[src/rtl/bkm_bus_regfile.sv]
// Monitor-bus slave exposing NUM_REGS byte registers at BASE_ADDR, with auto-increment,
// local write port, maskable IRQ status and slot-mode gating. Optional: BKM_BUS_TIMEOUT_EN.
module bkm_bus_regfile #(
    parameter int          NUM_REGS       = 8,
    parameter logic [7:0]  BASE_ADDR      = 8'h00,
    parameter logic [7:0]  CARD_ID        = 8'h68,
    parameter int          SYNC_STAGES    = 2,
    parameter int          TIMEOUT_CYCLES = 1024,
    localparam int         IW             = $clog2(NUM_REGS)
) (
    input  logic                  clk_20mhz,
    input  logic                  reset_x,
    input  logic                  slot_x_int_x,
    input  logic                  clk_rw,
    input  logic                  ax_d,
    input  logic                  r_wx,
    input  logic [7:0]            data_in,
    output logic [7:0]            data_out,
    output logic                  data_oe_x,
    output logic                  int_x,
    output logic                  int_oe_x,
    input  logic                  loc_wr_en,
    input  logic [IW-1:0]         loc_wr_idx,
    input  logic [7:0]            loc_wr_data,
    input  logic [7:0]            irq_set,
    output logic [NUM_REGS*8-1:0] regs_flat,
    output logic                  bus_wr_pulse,
    output logic [IW-1:0]         bus_wr_idx,
    output logic [2:0]            dbg_state
);

    typedef enum logic [2:0] {
        ST_IDLE  = 3'd0,
        ST_ADDR  = 3'd1,
        ST_WRITE = 3'd2,
        ST_READ  = 3'd3,
        ST_WAIT  = 3'd4
    } state_t;

    if (NUM_REGS < 4 || NUM_REGS > 64 || SYNC_STAGES < 2 || TIMEOUT_CYCLES < 1) begin : g_bad_param
        $error("bkm_bus_regfile: parameter out of range");
    end

    state_t                  r_state;
    state_t                  w_state_nxt;
    logic [SYNC_STAGES-1:0]  r_sync;
    logic                    r_s_d;
    logic [7:0]              r_addr;
    logic [7:0]              r_regs [NUM_REGS];
    logic [7:0]              r_data_out;
    logic                    r_data_oe_x;
    logic [7:0]              r_presented;
    logic [7:0]              r_rd_set;
    logic                    r_rd_hit;
    logic [IW-1:0]           r_rd_idx;
    logic                    r_int_x;
    logic                    r_bus_wr_pulse;
    logic [IW-1:0]           r_bus_wr_idx;

    logic                    w_s, w_rise, w_fall;
    logic [7:0]              w_idx;
    logic [IW-1:0]           w_ridx;
    logic                    w_hit;
    logic                    w_busy;
    logic                    w_timeout;
    logic                    w_addr_cap, w_wr_commit, w_rd_start;
    logic                    w_data_end, w_rd_end, w_clr;
    logic                    w_loc_ok;
    logic [7:0]              w_addr_inc;
    logic [7:0]              w_rd_val;
    logic [7:0]              w_status_nxt;

    assign w_s    = r_sync[SYNC_STAGES-1];
    assign w_rise = w_s & ~r_s_d;
    assign w_fall = ~w_s & r_s_d;

    // Window test in 8 bits: addresses below BASE_ADDR wrap to large indices and miss.
    assign w_idx  = r_addr - BASE_ADDR;
    assign w_ridx = w_idx[IW-1:0];
    assign w_hit  = (w_idx < 8'(NUM_REGS));
    assign w_busy = (r_state == ST_ADDR) || (r_state == ST_WRITE) || (r_state == ST_READ);

`ifdef BKM_BUS_TIMEOUT_EN
    localparam int TW = $clog2(TIMEOUT_CYCLES + 1);
    logic [TW-1:0] r_to_cnt;

    always_ff @(posedge clk_20mhz) begin
        if (!reset_x) begin
            r_to_cnt <= '0;
        end else if (w_busy && !slot_x_int_x) begin
            r_to_cnt <= r_to_cnt + 1'b1;
        end else begin
            r_to_cnt <= '0;
        end
    end

    assign w_timeout = w_busy && !slot_x_int_x && (r_to_cnt == TW'(TIMEOUT_CYCLES - 1));
`else
    assign w_timeout = 1'b0;
`endif

    always_comb begin
        w_state_nxt = r_state;
        case (r_state)
            ST_IDLE:  if (w_rise) w_state_nxt = ax_d ? ST_ADDR : (r_wx ? ST_READ : ST_WRITE);
            ST_ADDR,
            ST_WRITE,
            ST_READ:  if (w_fall) w_state_nxt = ST_IDLE;
            ST_WAIT:  if (!w_s) w_state_nxt = ST_IDLE;
            default:  w_state_nxt = ST_IDLE;
        endcase
        if (w_timeout) w_state_nxt = ST_WAIT;
        if (slot_x_int_x) w_state_nxt = ST_IDLE;
    end

    always_ff @(posedge clk_20mhz) begin
        if (!reset_x) r_state <= ST_IDLE;
        else          r_state <= w_state_nxt;
    end

    assign w_addr_cap  = (r_state == ST_IDLE) && w_rise && ax_d && !slot_x_int_x;
    assign w_wr_commit = (r_state == ST_IDLE) && w_rise && !ax_d && !r_wx && w_hit
                         && (w_idx >= 8'd2) && !slot_x_int_x;
    assign w_rd_start  = (r_state == ST_IDLE) && w_rise && !ax_d && r_wx && !slot_x_int_x;
    assign w_data_end  = ((r_state == ST_WRITE) || (r_state == ST_READ)) && w_fall
                         && !slot_x_int_x && !w_timeout;
    assign w_rd_end    = (r_state == ST_READ) && w_fall && !slot_x_int_x && !w_timeout;
    assign w_clr       = w_rd_end && r_rd_hit && (r_rd_idx == IW'(1));

    assign w_addr_inc  = (w_hit && (w_idx == 8'(NUM_REGS - 1))) ? BASE_ADDR : r_addr + 8'd1;
    assign w_rd_val    = (w_idx == 8'd0) ? CARD_ID : r_regs[w_ridx];
    assign w_loc_ok    = loc_wr_en && (loc_wr_idx >= IW'(2)) && (int'(loc_wr_idx) < NUM_REGS);

    // Bits raised while the read was in flight must not be lost by the clear.
    always_comb begin
        w_status_nxt = r_regs[1] | irq_set;
        if (w_clr)     w_status_nxt = (r_regs[1] & ~r_presented) | irq_set | r_rd_set;
        if (w_timeout) w_status_nxt = w_status_nxt | 8'h80;
    end

    always_ff @(posedge clk_20mhz) begin
        if (!reset_x) begin
            r_sync         <= '0;
            r_s_d          <= 1'b0;
            r_addr         <= 8'h00;
            r_data_out     <= 8'h00;
            r_data_oe_x    <= 1'b1;
            r_presented    <= 8'h00;
            r_rd_set       <= 8'h00;
            r_rd_hit       <= 1'b0;
            r_rd_idx       <= '0;
            r_int_x        <= 1'b1;
            r_bus_wr_pulse <= 1'b0;
            r_bus_wr_idx   <= '0;
            for (int i = 0; i < NUM_REGS; i++) r_regs[i] <= 8'h00;
        end else begin
            r_sync         <= {r_sync[SYNC_STAGES-2:0], clk_rw};
            r_s_d          <= w_s;
            r_bus_wr_pulse <= w_wr_commit;
            if (w_wr_commit) r_bus_wr_idx <= w_ridx;

            if (w_addr_cap)      r_addr <= data_in;
            else if (w_data_end) r_addr <= w_addr_inc;

            // A bus commit to the same index in the same cycle beats the local port.
            for (int i = 2; i < NUM_REGS; i++) begin
                if (w_wr_commit && (w_ridx == IW'(i)))     r_regs[i] <= data_in;
                else if (w_loc_ok && (loc_wr_idx == IW'(i))) r_regs[i] <= loc_wr_data;
            end
            r_regs[1] <= w_status_nxt;

            if (w_rd_start) begin
                r_rd_set <= 8'h00;
                r_rd_hit <= w_hit;
                r_rd_idx <= w_ridx;
                if (w_hit) begin
                    r_data_out  <= w_rd_val;
                    r_presented <= w_rd_val;
                    r_data_oe_x <= 1'b0;
                end
            end else if (r_state == ST_READ) begin
                r_rd_set <= r_rd_set | irq_set;
            end
            if (w_rd_end || w_timeout || slot_x_int_x) r_data_oe_x <= 1'b1;

            r_int_x <= slot_x_int_x | ~|(r_regs[1] & r_regs[2]);
        end
    end

    for (genvar g = 0; g < NUM_REGS; g++) begin : g_flat
        assign regs_flat[8*g +: 8] = r_regs[g];
    end

    assign data_out     = r_data_out;
    assign data_oe_x    = r_data_oe_x | slot_x_int_x;
    assign int_x        = r_int_x;
    assign int_oe_x     = r_int_x;
    assign bus_wr_pulse = r_bus_wr_pulse;
    assign bus_wr_idx   = r_bus_wr_idx;
    assign dbg_state    = r_state;

endmodule

[config.mk]
export PLATFORM = asap7
export DESIGN_NAME = bkm_bus_regfile
export DESIGN_NICKNAME = d
export VERILOG_FILES = /design/src/rtl/bkm_bus_regfile.sv
export SDC_FILE = /design/constraint.sdc
export NUM_CORES = 1
export LEC_CHECK = 0
export BUFFER_PORTS_ARGS = -buffer_cell BUFx4_ASAP7_75t_R
export CAP_MARGIN = 20
export CORE_MARGIN = 2
export CORE_UTILIZATION = 45
export CORNER = BC
export CTS_CLUSTER_DIAMETER = 8
export CTS_CLUSTER_SIZE = 16
export DETAILED_ROUTE_END_ITERATION = 10
export HOLD_SLACK_MARGIN = 3.0
export PLACE_DENSITY = 0.69
export SLEW_MARGIN = 20
export SYNTH_ARGS = -nofsm -noshare
export SYNTH_HDL_FRONTEND = slang
export SYNTH_SLANG_ARGS = --single-unit
[constraint.sdc]
# times in ps, capacitances in fF
create_clock -name clk_20mhz -period 288 [get_ports clk_20mhz]
set_clock_uncertainty 20 [all_clocks]
set_input_delay 28.8 -clock clk_20mhz [delete_from_list [all_inputs] [get_ports clk_20mhz]]
set_output_delay 28.8 -clock clk_20mhz [all_outputs]
set_load 1 [all_outputs]
== Word level (Yosys, flattened, before mapping) ==
Memories as Yosys holds them, arrays and structs flattened. A register that Yosys moved wholly into a read port is not among the register bits.
Index checks and enable logic that the tools add are counted.

* Bits in registers: 40
* Memory bits (writable): 64
* Input bits: 34
* Output and inout port bits: 82
* Word-level logic and storage cells: 181
* Memories: 1

* Add/sub/neg operators: 1
* $lt $le $gt $ge: 3
* Equal/unequal tests: 21
* Mux-type cells: 70
* Bitwise logic cells: 27
* Reduce and logical (&&, ||, !) cells: 46

{| class="wikitable"
|+ Memories
! name !! depth !! bits a word !! read ports !! clocked after memory_dff !! write ports !! line !! source
|-
| r_regs || 8 || 8 || 9 || 1 || 8 || 49 || <nowiki>logic [7:0] r_regs [NUM_REGS];</nowiki>
|}

{| class="wikitable"
|+ Operators by type and width
! cell !! count
|-
| 8-bit 2-to-1 mux || 18
|-
| 1-bit 2-to-1 mux || 45
|-
| 8-bit bitwise OR || 4
|-
| 1-bit logical AND || 30
|-
| 3-bit equality test, second input constant || 9
|-
| 3-bit by 2-bit equality test with 1-bit output, second input constant || 6
|-
| 8-bit AND || 2
|-
| 3-bit 2-to-1 mux || 5
|-
| 1-bit bitwise OR || 15
|-
| 3-bit case mux with 3 select lines || 1
|-
| 8-bit by 1-bit adder with 8-bit output, second input constant || 1
|-
| 8-bit by 3-bit equality test with 1-bit output, second input constant || 1
|-
| 8-bit by 2-bit >= comparator with 1-bit output, second input constant || 1
|-
| 8-bit logical NOT || 1
|-
| 8-bit by 4-bit less-than comparator with 1-bit output, second input constant || 1
|-
| 8-bit NOT || 1
|-
| 8-bit OR reduction || 1
|-
| 3-bit by 1-bit equality test with 1-bit output, second input constant || 2
|-
| 2-bit inequality test, second input constant || 3
|-
| 2-bit OR reduction || 3
|-
| 1-bit logical NOT || 4
|-
| 3-bit by 2-bit >= comparator with 1-bit output, second input constant || 1
|-
| 3-bit logical NOT || 1
|-
| 1-bit NOT || 3
|-
| 7 further kinds || 9
|}

== Longest topological paths before layout ==
Gate-level depths: netlist of run 1.

* Depth after elaboration: 14
* Mapped depth: 7
* Gate-level depth less buffers: 5

== Worst setup path before layout of run 1 ==
No wires, ideal clock.

* Path kind: flip-flop to flip-flop
* From: register r_addr[3]
* To: memory r_regs[6][7]
* Setup time: 15.2 ps
* Arrival time: 188.7 ps
* Data required time: 252.8 ps
* Path slack: 64.1 ps
* Stages on the path, launching flop included: 7
* Path buffers: 1
* Clock period less this slack: 223.9 ps
* Cells stage by stage: DFFHQNx1 -> AND3x1 -> AND3x4 -> AND5x2 -> BUFx3 -> OA21x2 -> OA211x2

{| class="wikitable"
|+ RTL lines
! item !! line !! source
|-
| start, declared || 48 || <nowiki>logic [7:0] r_addr;</nowiki>
|-
| start signal, assigned || 162 || <nowiki>if (w_addr_cap) r_addr <= data_in;</nowiki>
|-
| start signal, assigned || 163 || <nowiki>else if (w_data_end) r_addr <= w_addr_inc;</nowiki>
|-
| end, declared || 49 ||
|}

== Worst setup path in the final report of run 1 ==
* From: register r_sync[1]
* To: register r_presented[5]

* Cells in the longest elaborated chain, start to end: 6

{| class="wikitable"
|+ Ends and longest elaborated chain
! item !! line !! source
|-
| start, declared || 46 || <nowiki>logic [SYNC_STAGES-1:0] r_sync;</nowiki>
|-
| start signal, assigned || 157 || <nowiki>r_sync <= {r_sync[SYNC_STAGES-2:0], clk_rw};</nowiki>
|-
| 1-bit AND || 74 || <nowiki>assign w_rise = w_s & ~r_s_d;</nowiki>
|-
| 1-bit logical AND (4 in series) || 124 || <nowiki>assign w_rd_start = (r_state == ST_IDLE) && w_rise && !ax_d && r_wx && !slot_x_int_x;</nowiki>
|-
| 2-bit AND reduction (no line) || -- ||
|-
| end signal, assigned || 178 || <nowiki>r_presented <= w_rd_val;</nowiki>
|-
| end, declared || 52 || <nowiki>logic [7:0] r_presented;</nowiki>
|}

No other way between the ends.
A chain may end at the register's enable or synchronous reset.

==> impl_metrics.py, run 1 <==
metrics = {
    "cts": {
        "cts_tree": "built",
        "clock-sinks": 98,
        "clock_latency_ps": 52,
        "cts_resized": 0,
        "root_buffer": "BUFx4",
        "h-tree-depth": 3,
        "clk_pin_slew_worst_paths_ps": 26,
        "holdBufCountCts": 88,
        "cts_buffers": 9,
        "cts_buffer_depth": 2,
        "cts_setup_buffers": 0,
    },
    "worst_setup_path": {
        "cp.arrival_ps": 278,
        "cp_max_fo": 11,
        "worstReg2RegStart": "r_sync[1]",
        "required_ps": 311,
        "cp-end-kind": "register",
        "crit_family": "simple AND/OR/NAND/NOR gates",
        "cp-start-kind": "register",
        "crit_start": "r_sync[1]",
        "cp_slowest_stage_delay_ps": 61,
        "crit_buf_inv": 1,
        "crit_slowest_cell": "AND4x1",
        "critPathKind": "reg -> reg",
        "cp_cell_sequence": "INVx1 > AND4x1 > AND4x1 > OA21x2 > OA21x2",
    },
    "die": {
        "initial_utilization": 0.4605,
        "die_w_um": 17.74,
        "core_sq_um": 184.4,
        "ios": 116,
        "rows": 50,
        "die_area_sq_um": 314.6,
        "dieHeight_um": 17.74,
    },
    "power_and_ir_drop": {
        "power.density_nw_per_um2": 9698,
        "max-vdd-ir-drop_uv": 3358,
        "p_leak_uw": 0.07024,
    },
    "sta": {
        "tns_ps": 0,
        "max_slew_margin": 0.6657,
        "worst_pin_slew_ps": 107.0,
        "grt_setup_unrepaired": "false",
        "final-setup-viol-count": 0,
        "min_period_over_period": 0.8852,
        "hold_viol": 0,
        "maxSlewViolCount": 0,
        "fin_crit_ps": 254.9,
        "fmax_mhz": 3923,
        "timing.hold.ws_ps": 3.888,
    },
    "synthesis": {
        "synth_ff_type": "DFFHQNx1",
        "post_synth_instance_area_sq_um": 84.93,
        "avgSynthCellArea_sq_um": 0.1208,
        "netlist_top_cells_area": "DFFHQNx1 (34%), OA21x2 (7.6%), OA211x2 (7.0%)",
        "yosys_warnings": 1,
        "yosysTopAreaCell": "DFFHQNx1",
        "synth_top_area_share": 0.3365,
        "ys_types": 38,
        "synthCells": 703,
        "synth-seq-cells": 98,
        "async_flop_share": 0,
        "ys_seq_area_frac": 0.3365,
    },
    "grt": {
        "gr-usage-all-layers": 0.09036,
        "grt_overflow": 0,
        "grt_pass1_wl_um": 3663,
        "grt_max_degree": 50,
        "grt_pass1_vias": 6701,
    },
    "drt": {
        "wl_per_cell_um": 2.465,
        "routed_wl_um": 2411,
        "antenna_left": 0,
        "remaining_drc_errors": 0,
        "firstDrtPassIters": 4,
        "routed_via_density": 7.465,
        "drtIter0Drc": 161,
        "route.vias.total": 7301,
    },
    "finish": {
        "area_growth_pct": 22.82,
        "n_antenna_cell": 0,
        "drive_above_1_share": 0.4818,
        "fin_util": 0.5655,
        "mostFrequentLayoutCells": "BUFx4 (115), DFFHQNx1 (98), INVx1 (95), BUFx2 (88), OA21x2 (63)",
        "stdcell_count": 978,
        "final_common_cell": "BUFx4",
        "nets": 907,
    },
    "place": {
        "hpwl_um": 1772,
        "place_inst": 874,
        "io_buffers": 106,
        "finalWeightedCongestion": 0.5697,
    },
    "hold_path": {
        "min_from": "data_in[4]",
        "hp-class": "in -> reg",
    },
    "status": {
        "status": "finished clean",
    },
    "job": {
        "drv_cap": 0,
    },
}
registers in the layout, indices dropped and copies added, names as in the netlist, named ones only:
signal and cells:
r_rd_idx 3, r_addr 8, bus_wr_idx 3, r_s_d 1
r_regs 56, dbg_state 2, r_rd_hit 1, r_data_oe_x 1
bus_wr_pulse 1, r_presented 8, r_sync 2, int_oe_x 1
r_rd_set 8
final timing paths:
path	end	slack, ps	cells after the start
max	r_presented[5]	33	5
min reg2reg	r_sync[1]	14	1
max reg2reg	r_presented[5]	33	5
min	r_addr[4]	4	4
worst min-delay path, stage by stage:
cell and delay (ps):
BUFx2 10, BUFx4 20, AO32x1 15, OA21x2 16
cell usage after synthesis, types with 2 or more instances:
cell and n:
OR5x1 7, OA211x2 51, INVx1 95, OR3x1 35
INVx2 2, OAI21x1 10, AND3x2 2, OAI22x1 7
OR2x2 7, AND3x1 32, AO32x1 6, OA22x2 4
NOR2x1 40, AO31x2 2, NAND2x1 42, AND4x1 28
AO21x2 8, AOI21x1 16, OA21x2 63, DFFHQNx1 98
AND2x2 43, AND5x1 5, AO211x2 16, BUFx3 10
BUFx2 39, OR4x1 5, AO21x1 19
cells by family (layout without fill, tap and decap cells):
family,after synthesis,in the layout,share of synthesized area
AOI/OAI and AO/OA,202,202,0.2872
buffers and inverters,149,316,0.09803
and+or+nand+nor,252,252,0.2759
other,1,9,0.0005150
xor gates and xnor gates,1,1,0.001888
DFF,98,98,0.3365
per-stage QoR:
| stage | cell area, sq um | worst slack [ps] | total power [uW] |
|---|---|---|---|
| after floorplan | 85.28 | 64.14 | 652.9 |
| after global placement | 95.82 | 42.84 | 707.0 |
| after detailed placement | 95.82 | 37.17 | 708.1 |
| after CTS | 104.3 | 37.29 | 1012 |
| after global routing | 104.3 | 28.53 | 1036 |
| final | 104.3 | 33.08 | 1012 |
power by group:
| part | total [uW] | internal [uW] | switching (uW) |
|---|---|---|---|
| combinational | 172 | 91.2 | 81.2 |
| sequential | 535 | 524 | 11.3 |
| clock | 304 | 97.0 | 207 |
| total | 1010 | 712 | 299 |
layout make-up:
class | instances | area [sq um]
clock buffer | 9 | 0.9185
clock inverter | 7 | 1.152
fill | 964 | 80.13
inverter | 99 | 4.461
multi-input combinational | 455 | 47.98
sequential | 98 | 28.58
tap | 100 | 2.916
tie | 9 | 0.3937
timing repair buffer | 201 | 17.90
routing by layer:
layer,GRT usage,wire (um),share of wire,vias up
M1,-,-,-,2768
M2,0.1931,856,0.36,3872
M3,0.1841,1162,0.48,538
M4,0.03084,273,0.11,121
M5,0.03035,116,0.048,2
M6,0,2,0.00083,0
M7,0,0,0,-
(Power assumes the default switching activity.)
==> run 2, diff against run 1 <==
- CORE_ASPECT_RATIO: unset -> 0.75
- GPL_TIMING_DRIVEN: unset -> 0
==> run 2 against run 1 <==
Against the previous run: global-route usage increased by 0.72 points; power increased by 15%; sequential share of layout area decreased by 0.76 points; die area increased by 0.37%; first-iteration DRC count increased by 34%; design area increased by 2.8%; register-to-register slack improved by 11 ps; critical path depth increased by 2; sequential power about the same; clock power increased by 45%; routed wire length increased by 8.2%; critical path type unchanged; largest power group unchanged.
==> impl_metrics.py, run 2 (same netlist as run 1, synthesis figures left out) <==
metrics = {
    "finish": {
        "stdcell_count": 995,
        "area_growth_pct": 26.30,
        "final_common_cell": "BUFx2",
        "nets": 938,
        "mostFrequentLayoutCells": "BUFx2 (117), BUFx4 (113), DFFHQNx1 (98), INVx1 (95), OA21x2 (63)",
        "nFillCells": 973,
        "fin_area_sq_um": 107.3,
        "largest_register": "r_regs",
        "fin_util": 0.5859,
        "n_antenna_cell": 0,
        "drive_above_1_share": 0.4994,
        "largest_reg_flops": 56,
    },
    "cts": {
        "root_buffer": "BUFx4",
        "cts_setup_buffers": 0,
        "h-tree-depth": 3,
        "cts_resized": 0,
        "clock_latency_ps": 52,
        "cts_tree": "built",
        "cts_buffers": 9,
        "cts_buffer_depth": 2,
        "clk_pin_slew_worst_paths_ps": 24,
        "clock-sinks": 98,
    },
    "place": {
        "dpl_cell_area_sq_um": 98.40,
        "place_inst": 901,
        "hpwl_um": 1950,
        "pre_cts_ws_ps": 50.83,
        "finalWeightedCongestion": 0.6027,
        "io_buffers": 104,
    },
    "hold_path": {
        "hp-class": "in -> reg",
        "min_from": "loc_wr_data[6]",
        "min_to": "r_regs[5][6]",
        "hold_depth": 4,
    },
    "drt": {
        "wl_m2_um": 937,
        "m3_length_um": 1180,
        "wl_m4_um": 389,
        "routed_via_density": 7.677,
        "firstDrtPassIters": 4,
        "routed_wl_um": 2608,
        "remaining_drc_errors": 0,
        "route.vias.total": 7639,
        "wl_per_cell_um": 2.621,
        "drtIter0Drc": 215,
        "antenna_left": 0,
    },
    "power_and_ir_drop": {
        "power.density_nw_per_um2": 10800,
        "max-vdd-ir-drop_uv": 5602,
        "p_leak_uw": 0.07401,
    },
    "worst_setup_path": {
        "cp-end-kind": "register",
        "cp_max_fo": 10,
        "required_ps": 321,
        "crit_start": "r_sync[1]",
        "timing.rr.end": "r_regs[4][2]",
        "r2r_cells": 7,
        "worstReg2RegStart": "r_sync[1]",
        "cp.arrival_ps": 276,
        "reg2reg_setup_slack_ps": 45,
        "critPathKind": "reg -> reg",
        "cp-start-kind": "register",
    },
    "status": {
        "status": "finished clean",
    },
    "grt": {
        "grt_max_degree": 18,
        "grt_pass1_wl_um": 3842,
        "gr-usage-all-layers": 0.09752,
        "grt_overflow": 0,
        "grt_pass1_vias": 6802,
    },
    "die": {
        "initial_utilization": 0.4639,
        "dieHeight_um": 15.90,
        "die_w_um": 19.86,
        "die_area_sq_um": 315.8,
        "rows": 43,
        "core_sq_um": 183.1,
        "ios": 116,
    },
    "sta": {
        "final-setup-viol-count": 0,
        "min_period_over_period": 0.8453,
        "hold_viol": 0,
        "fmax_mhz": 4108,
        "layout_setup_ws_ps": 44.55,
        "grt_setup_unrepaired": "false",
        "max_slew_margin": 0.7708,
        "tns_ps": 0,
        "maxSlewViolCount": 0,
        "worst_pin_slew_ps": 73.36,
        "fin_crit_ps": 243.5,
    },
    "job": {
        "drv_cap": 0,
    },
}
==> run 2: power by group <==
| part | switching (uW) | total, uW | leakage (uW) | internal (uW) |
|---|---|---|---|---|
| clock network | 196 | 441 | 0.00252 | 245 |
| logic | 87.3 | 183 | 0.0555 | 95.9 |
| registers | 9.88 | 534 | 0.0160 | 524 |
| total | 293 | 1160 | 0.0740 | 865 |
==> run 2: final cells by class <==
class | count | area (sq um) | share of cell area
plain buffers | 50 | 3.864 | 0.03602
clock buffers | 13 | 2.464 | 0.02297
clock inverters | 3 | 0.7144 | 0.006660
inverters | 99 | 4.461 | 0.04159
multi-input cells | 455 | 47.98 | 0.4473
flip-flops and latches | 98 | 28.58 | 0.2664
well taps | 86 | 2.508 | 0.02338
tie cells | 9 | 0.3937 | 0.003670
repair buffers | 182 | 16.30 | 0.1520
==> run 2: worst max-delay path by stage <==
| stage | slack (ps) | to |
|---|---|---|
| global placement | 53 | r_regs[6][2] |
| CTS | 49 | r_regs[4][0] |
| floorplan | 64 | r_regs[6][7] |
| global route | 39 | r_regs[4][7] |
| finish | 45 | r_regs[4][2] |
| detailed placement | 51 | r_regs[6][6] |
==> run 2: per-layer routing <==
layer  vias up  GRT usage  part of all wire
M1        2830          -                 -
M2        4001     0.2263              0.36
M3         705     0.1856              0.45
M4         103    0.04046              0.15
M5           0    0.02262             0.039
M6           0          0                 0
M7           -          0                 0
==> run 2: critical path, cell delays in order, from the launching register on <==
cell      delay [ps]
DFFHQNx1          48
INVx1             21
AND4x1            24
BUFx3             20
AND4x1            37
AOI21x1           34
AO211x2           23
BUFx2             13
==> run 2: what timing repair did <==
| item | CTS | global route |
|---|---|---|
| setup endpoints to repair | 0 | 0 |
| hold buffers | 77 | 1 |
| endpoints found under the hold margin | 83 | 1 |
==> run 2: metrics by stage <==
step / total power, uW / hold WS [ps]
after floorplan: 652.9 / 10.95
after global placement: 715.5 / 12.98
after detailed placement: 716.8 / 13.68
after CTS: 1159 / 3.882
after global routing: 1182 / 5.058
final: 1159 / 7.553
==> run 3, diff against run 2 <==
- clock period: 288 -> 250 ps (I/O delays scaled with it)
==> run 3 against run 2 <==
Against the previous run: sequential cell count is the same; sequential power grew 15%; design area grew 0.48%; first-iteration DRC count shrank 4.2%; hold slack lost 2.5 ps; power grew 16%; die area is the same; clock power grew 16%; via count is essentially flat; critical path depth is the same; cell count grew 0.70%; critical endpoint unchanged; largest power group unchanged.
==> impl_metrics.py, run 3 (same netlist as run 1, synthesis figures left out) <==
metrics = {
    "drt": {
        "wl_per_cell_um": 2.611,
        "routed_wl_um": 2616,
        "drtIter0Drc": 206,
        "antenna_left": 0,
        "route.vias.total": 7638,
        "firstDrtPassIters": 4,
        "remaining_drc_errors": 0,
        "routed_via_density": 7.623,
    },
    "cts": {
        "cts_buffers": 9,
        "cts_resized": 0,
        "h-tree-depth": 3,
        "cts_buffer_depth": 2,
        "clock-sinks": 98,
        "cts_tree": "built",
        "root_buffer": "BUFx4",
        "clock_latency_ps": 52,
        "clk_pin_slew_worst_paths_ps": 25,
    },
    "finish": {
        "drive_above_1_share": 0.5033,
        "area_growth_pct": 26.90,
        "nets": 945,
        "nFillCells": 963,
        "multi_input_area_sq_um": 47.98,
        "largest_reg_flops": 56,
        "fin_area_sq_um": 107.8,
        "area.sequential_sq_um": 28.58,
        "n_antenna_cell": 0,
        "final_common_cell": "BUFx2",
        "largest_register": "r_regs",
        "mostFrequentLayoutCells": "BUFx2 (124), BUFx4 (113), DFFHQNx1 (98), INVx1 (95), OA21x2 (63)",
    },
    "grt": {
        "gr-usage-all-layers": 0.09817,
        "grt_pass1_wl_um": 3866,
        "grt_max_degree": 18,
        "grt_pass1_vias": 6845,
        "grt_overflow": 0,
    },
    "worst_setup_path": {
        "cp_cell_sequence": "INVx1 > AND4x1 > BUFx3 > AND4x1 > AOI21x1 > AO211x2 > BUFx2",
        "crit_buf_inv": 3,
        "cp.arrival_ps": 277,
        "crit_slowest_cell": "DFFHQNx1",
        "cp_common_cell": "AND4x1",
        "cp-start-kind": "register",
        "critPathKind": "reg -> reg",
        "required_ps": 283,
        "cp-end-kind": "register",
        "cp_max_fo": 10,
        "crit_family": "simple AND/OR/NAND/NOR gates",
        "cp_slowest_stage_delay_ps": 48,
    },
    "place": {
        "hpwl_um": 1950,
        "dpl_cell_area_sq_um": 98.40,
        "pre_cts_ws_ps": 12.83,
        "io_buffers": 104,
        "finalWeightedCongestion": 0.6027,
    },
    "die": {
        "ios": 116,
        "die_area_sq_um": 315.8,
        "rows": 43,
        "dieHeight_um": 15.90,
        "initial_utilization": 0.4639,
        "die_w_um": 19.86,
        "core_sq_um": 183.1,
    },
    "sta": {
        "maxSlewViolCount": 0,
        "grt_setup_unrepaired": "false",
        "fmax_mhz": 4099,
        "fin_crit_ps": 243.9,
        "layout_setup_ws_ps": 6.067,
        "worst_pin_slew_ps": 73.70,
        "final-setup-viol-count": 0,
        "tns_ps": 0,
        "min_period_over_period": 0.9757,
        "hold_viol": 0,
        "max_slew_margin": 0.7697,
    },
    "job": {
        "drv_cap": 0,
    },
    "status": {
        "status": "finished clean",
    },
    "power_and_ir_drop": {
        "power.density_nw_per_um2": 12430,
        "max-vdd-ir-drop_uv": 6566,
        "p_leak_uw": 0.07437,
        "power.total_uw": 1340,
    },
    "hold_path": {
        "hp-class": "in -> reg",
    },
}
-- run 3: cell types whose count changed in the layout (fill, tap and decap cells not counted) --
cell,delta
BUFx2,+7
-- run 3: metrics by stage --
| stage | utilization | hold WS (ps) | instances |
|---|---|---|---|
| after floorplan | - | 7.153 | 711 |
| after global placement | 0.5375 | 12.98 | 901 |
| after detailed placement | 0.5375 | 13.68 | 901 |
| after CTS | 0.5883 | 3.083 | 1001 |
| after global routing | 0.5887 | 3.364 | 1002 |
| final | 0.5887 | 5.035 | 1002 |
-- run 3: path summary, 6_finish.rpt --
kind / slack, ps / to / depth (start not counted) / startpoint
hold reg to reg: 14 / r_sync[1] / 1 / r_sync[0]
hold / removal: 5 / r_regs[3][7] / 4 / data_in[7]
setup / recovery: 6 / r_regs[4][2] / 7 / r_sync[1]
setup reg to reg: 6 / r_regs[4][2] / 7 / r_sync[1]
-- run 3: worst register-to-register path, stage by stage (launching register included) --
cell      delay, ps
DFFHQNx1         48
INVx1            21
AND4x1           25
BUFx3            20
AND4x1           40
AOI21x1          35
AO211x2          26
BUFx2            13
-- run 3: cell type report --
cell class                      count  area share
Inverter                           99     0.04140
Tap cell                           86     0.02327
Clock inverter                      3    0.006629
Clock buffer                       13     0.02286
Timing Repair Buffer              189      0.1560
Buffer                             50     0.03585
Tie cell                            9    0.003653
Multi-Input combinational cell    455      0.4452
Sequential cell                    98      0.2652
-- run 3: power breakdown --
part           internal (uW)  switching (uW)  total (uW)  leakage [uW]
clock                    282             228         511       0.00252
combinational            112             101         214        0.0559
sequential               604            11.4         615        0.0160
-- run 3: metal layers --
metal,vias to the layer above,track usage,wire length (um)
M1,2844,-,-
M6,0,0,3
M5,6,0.02430,115
M7,-,0,0
M4,112,0.04034,388
M2,3973,0.2259,941
M3,703,0.1877,1167
-- run 3: repair_timing --
| action | 4_1_cts | 5_1_grt |
|---|---|---|
| hold buffers | 84 | 1 |
| setup buffers | 0 | 0 |
| hold endpoints to repair | 84 | 1 |
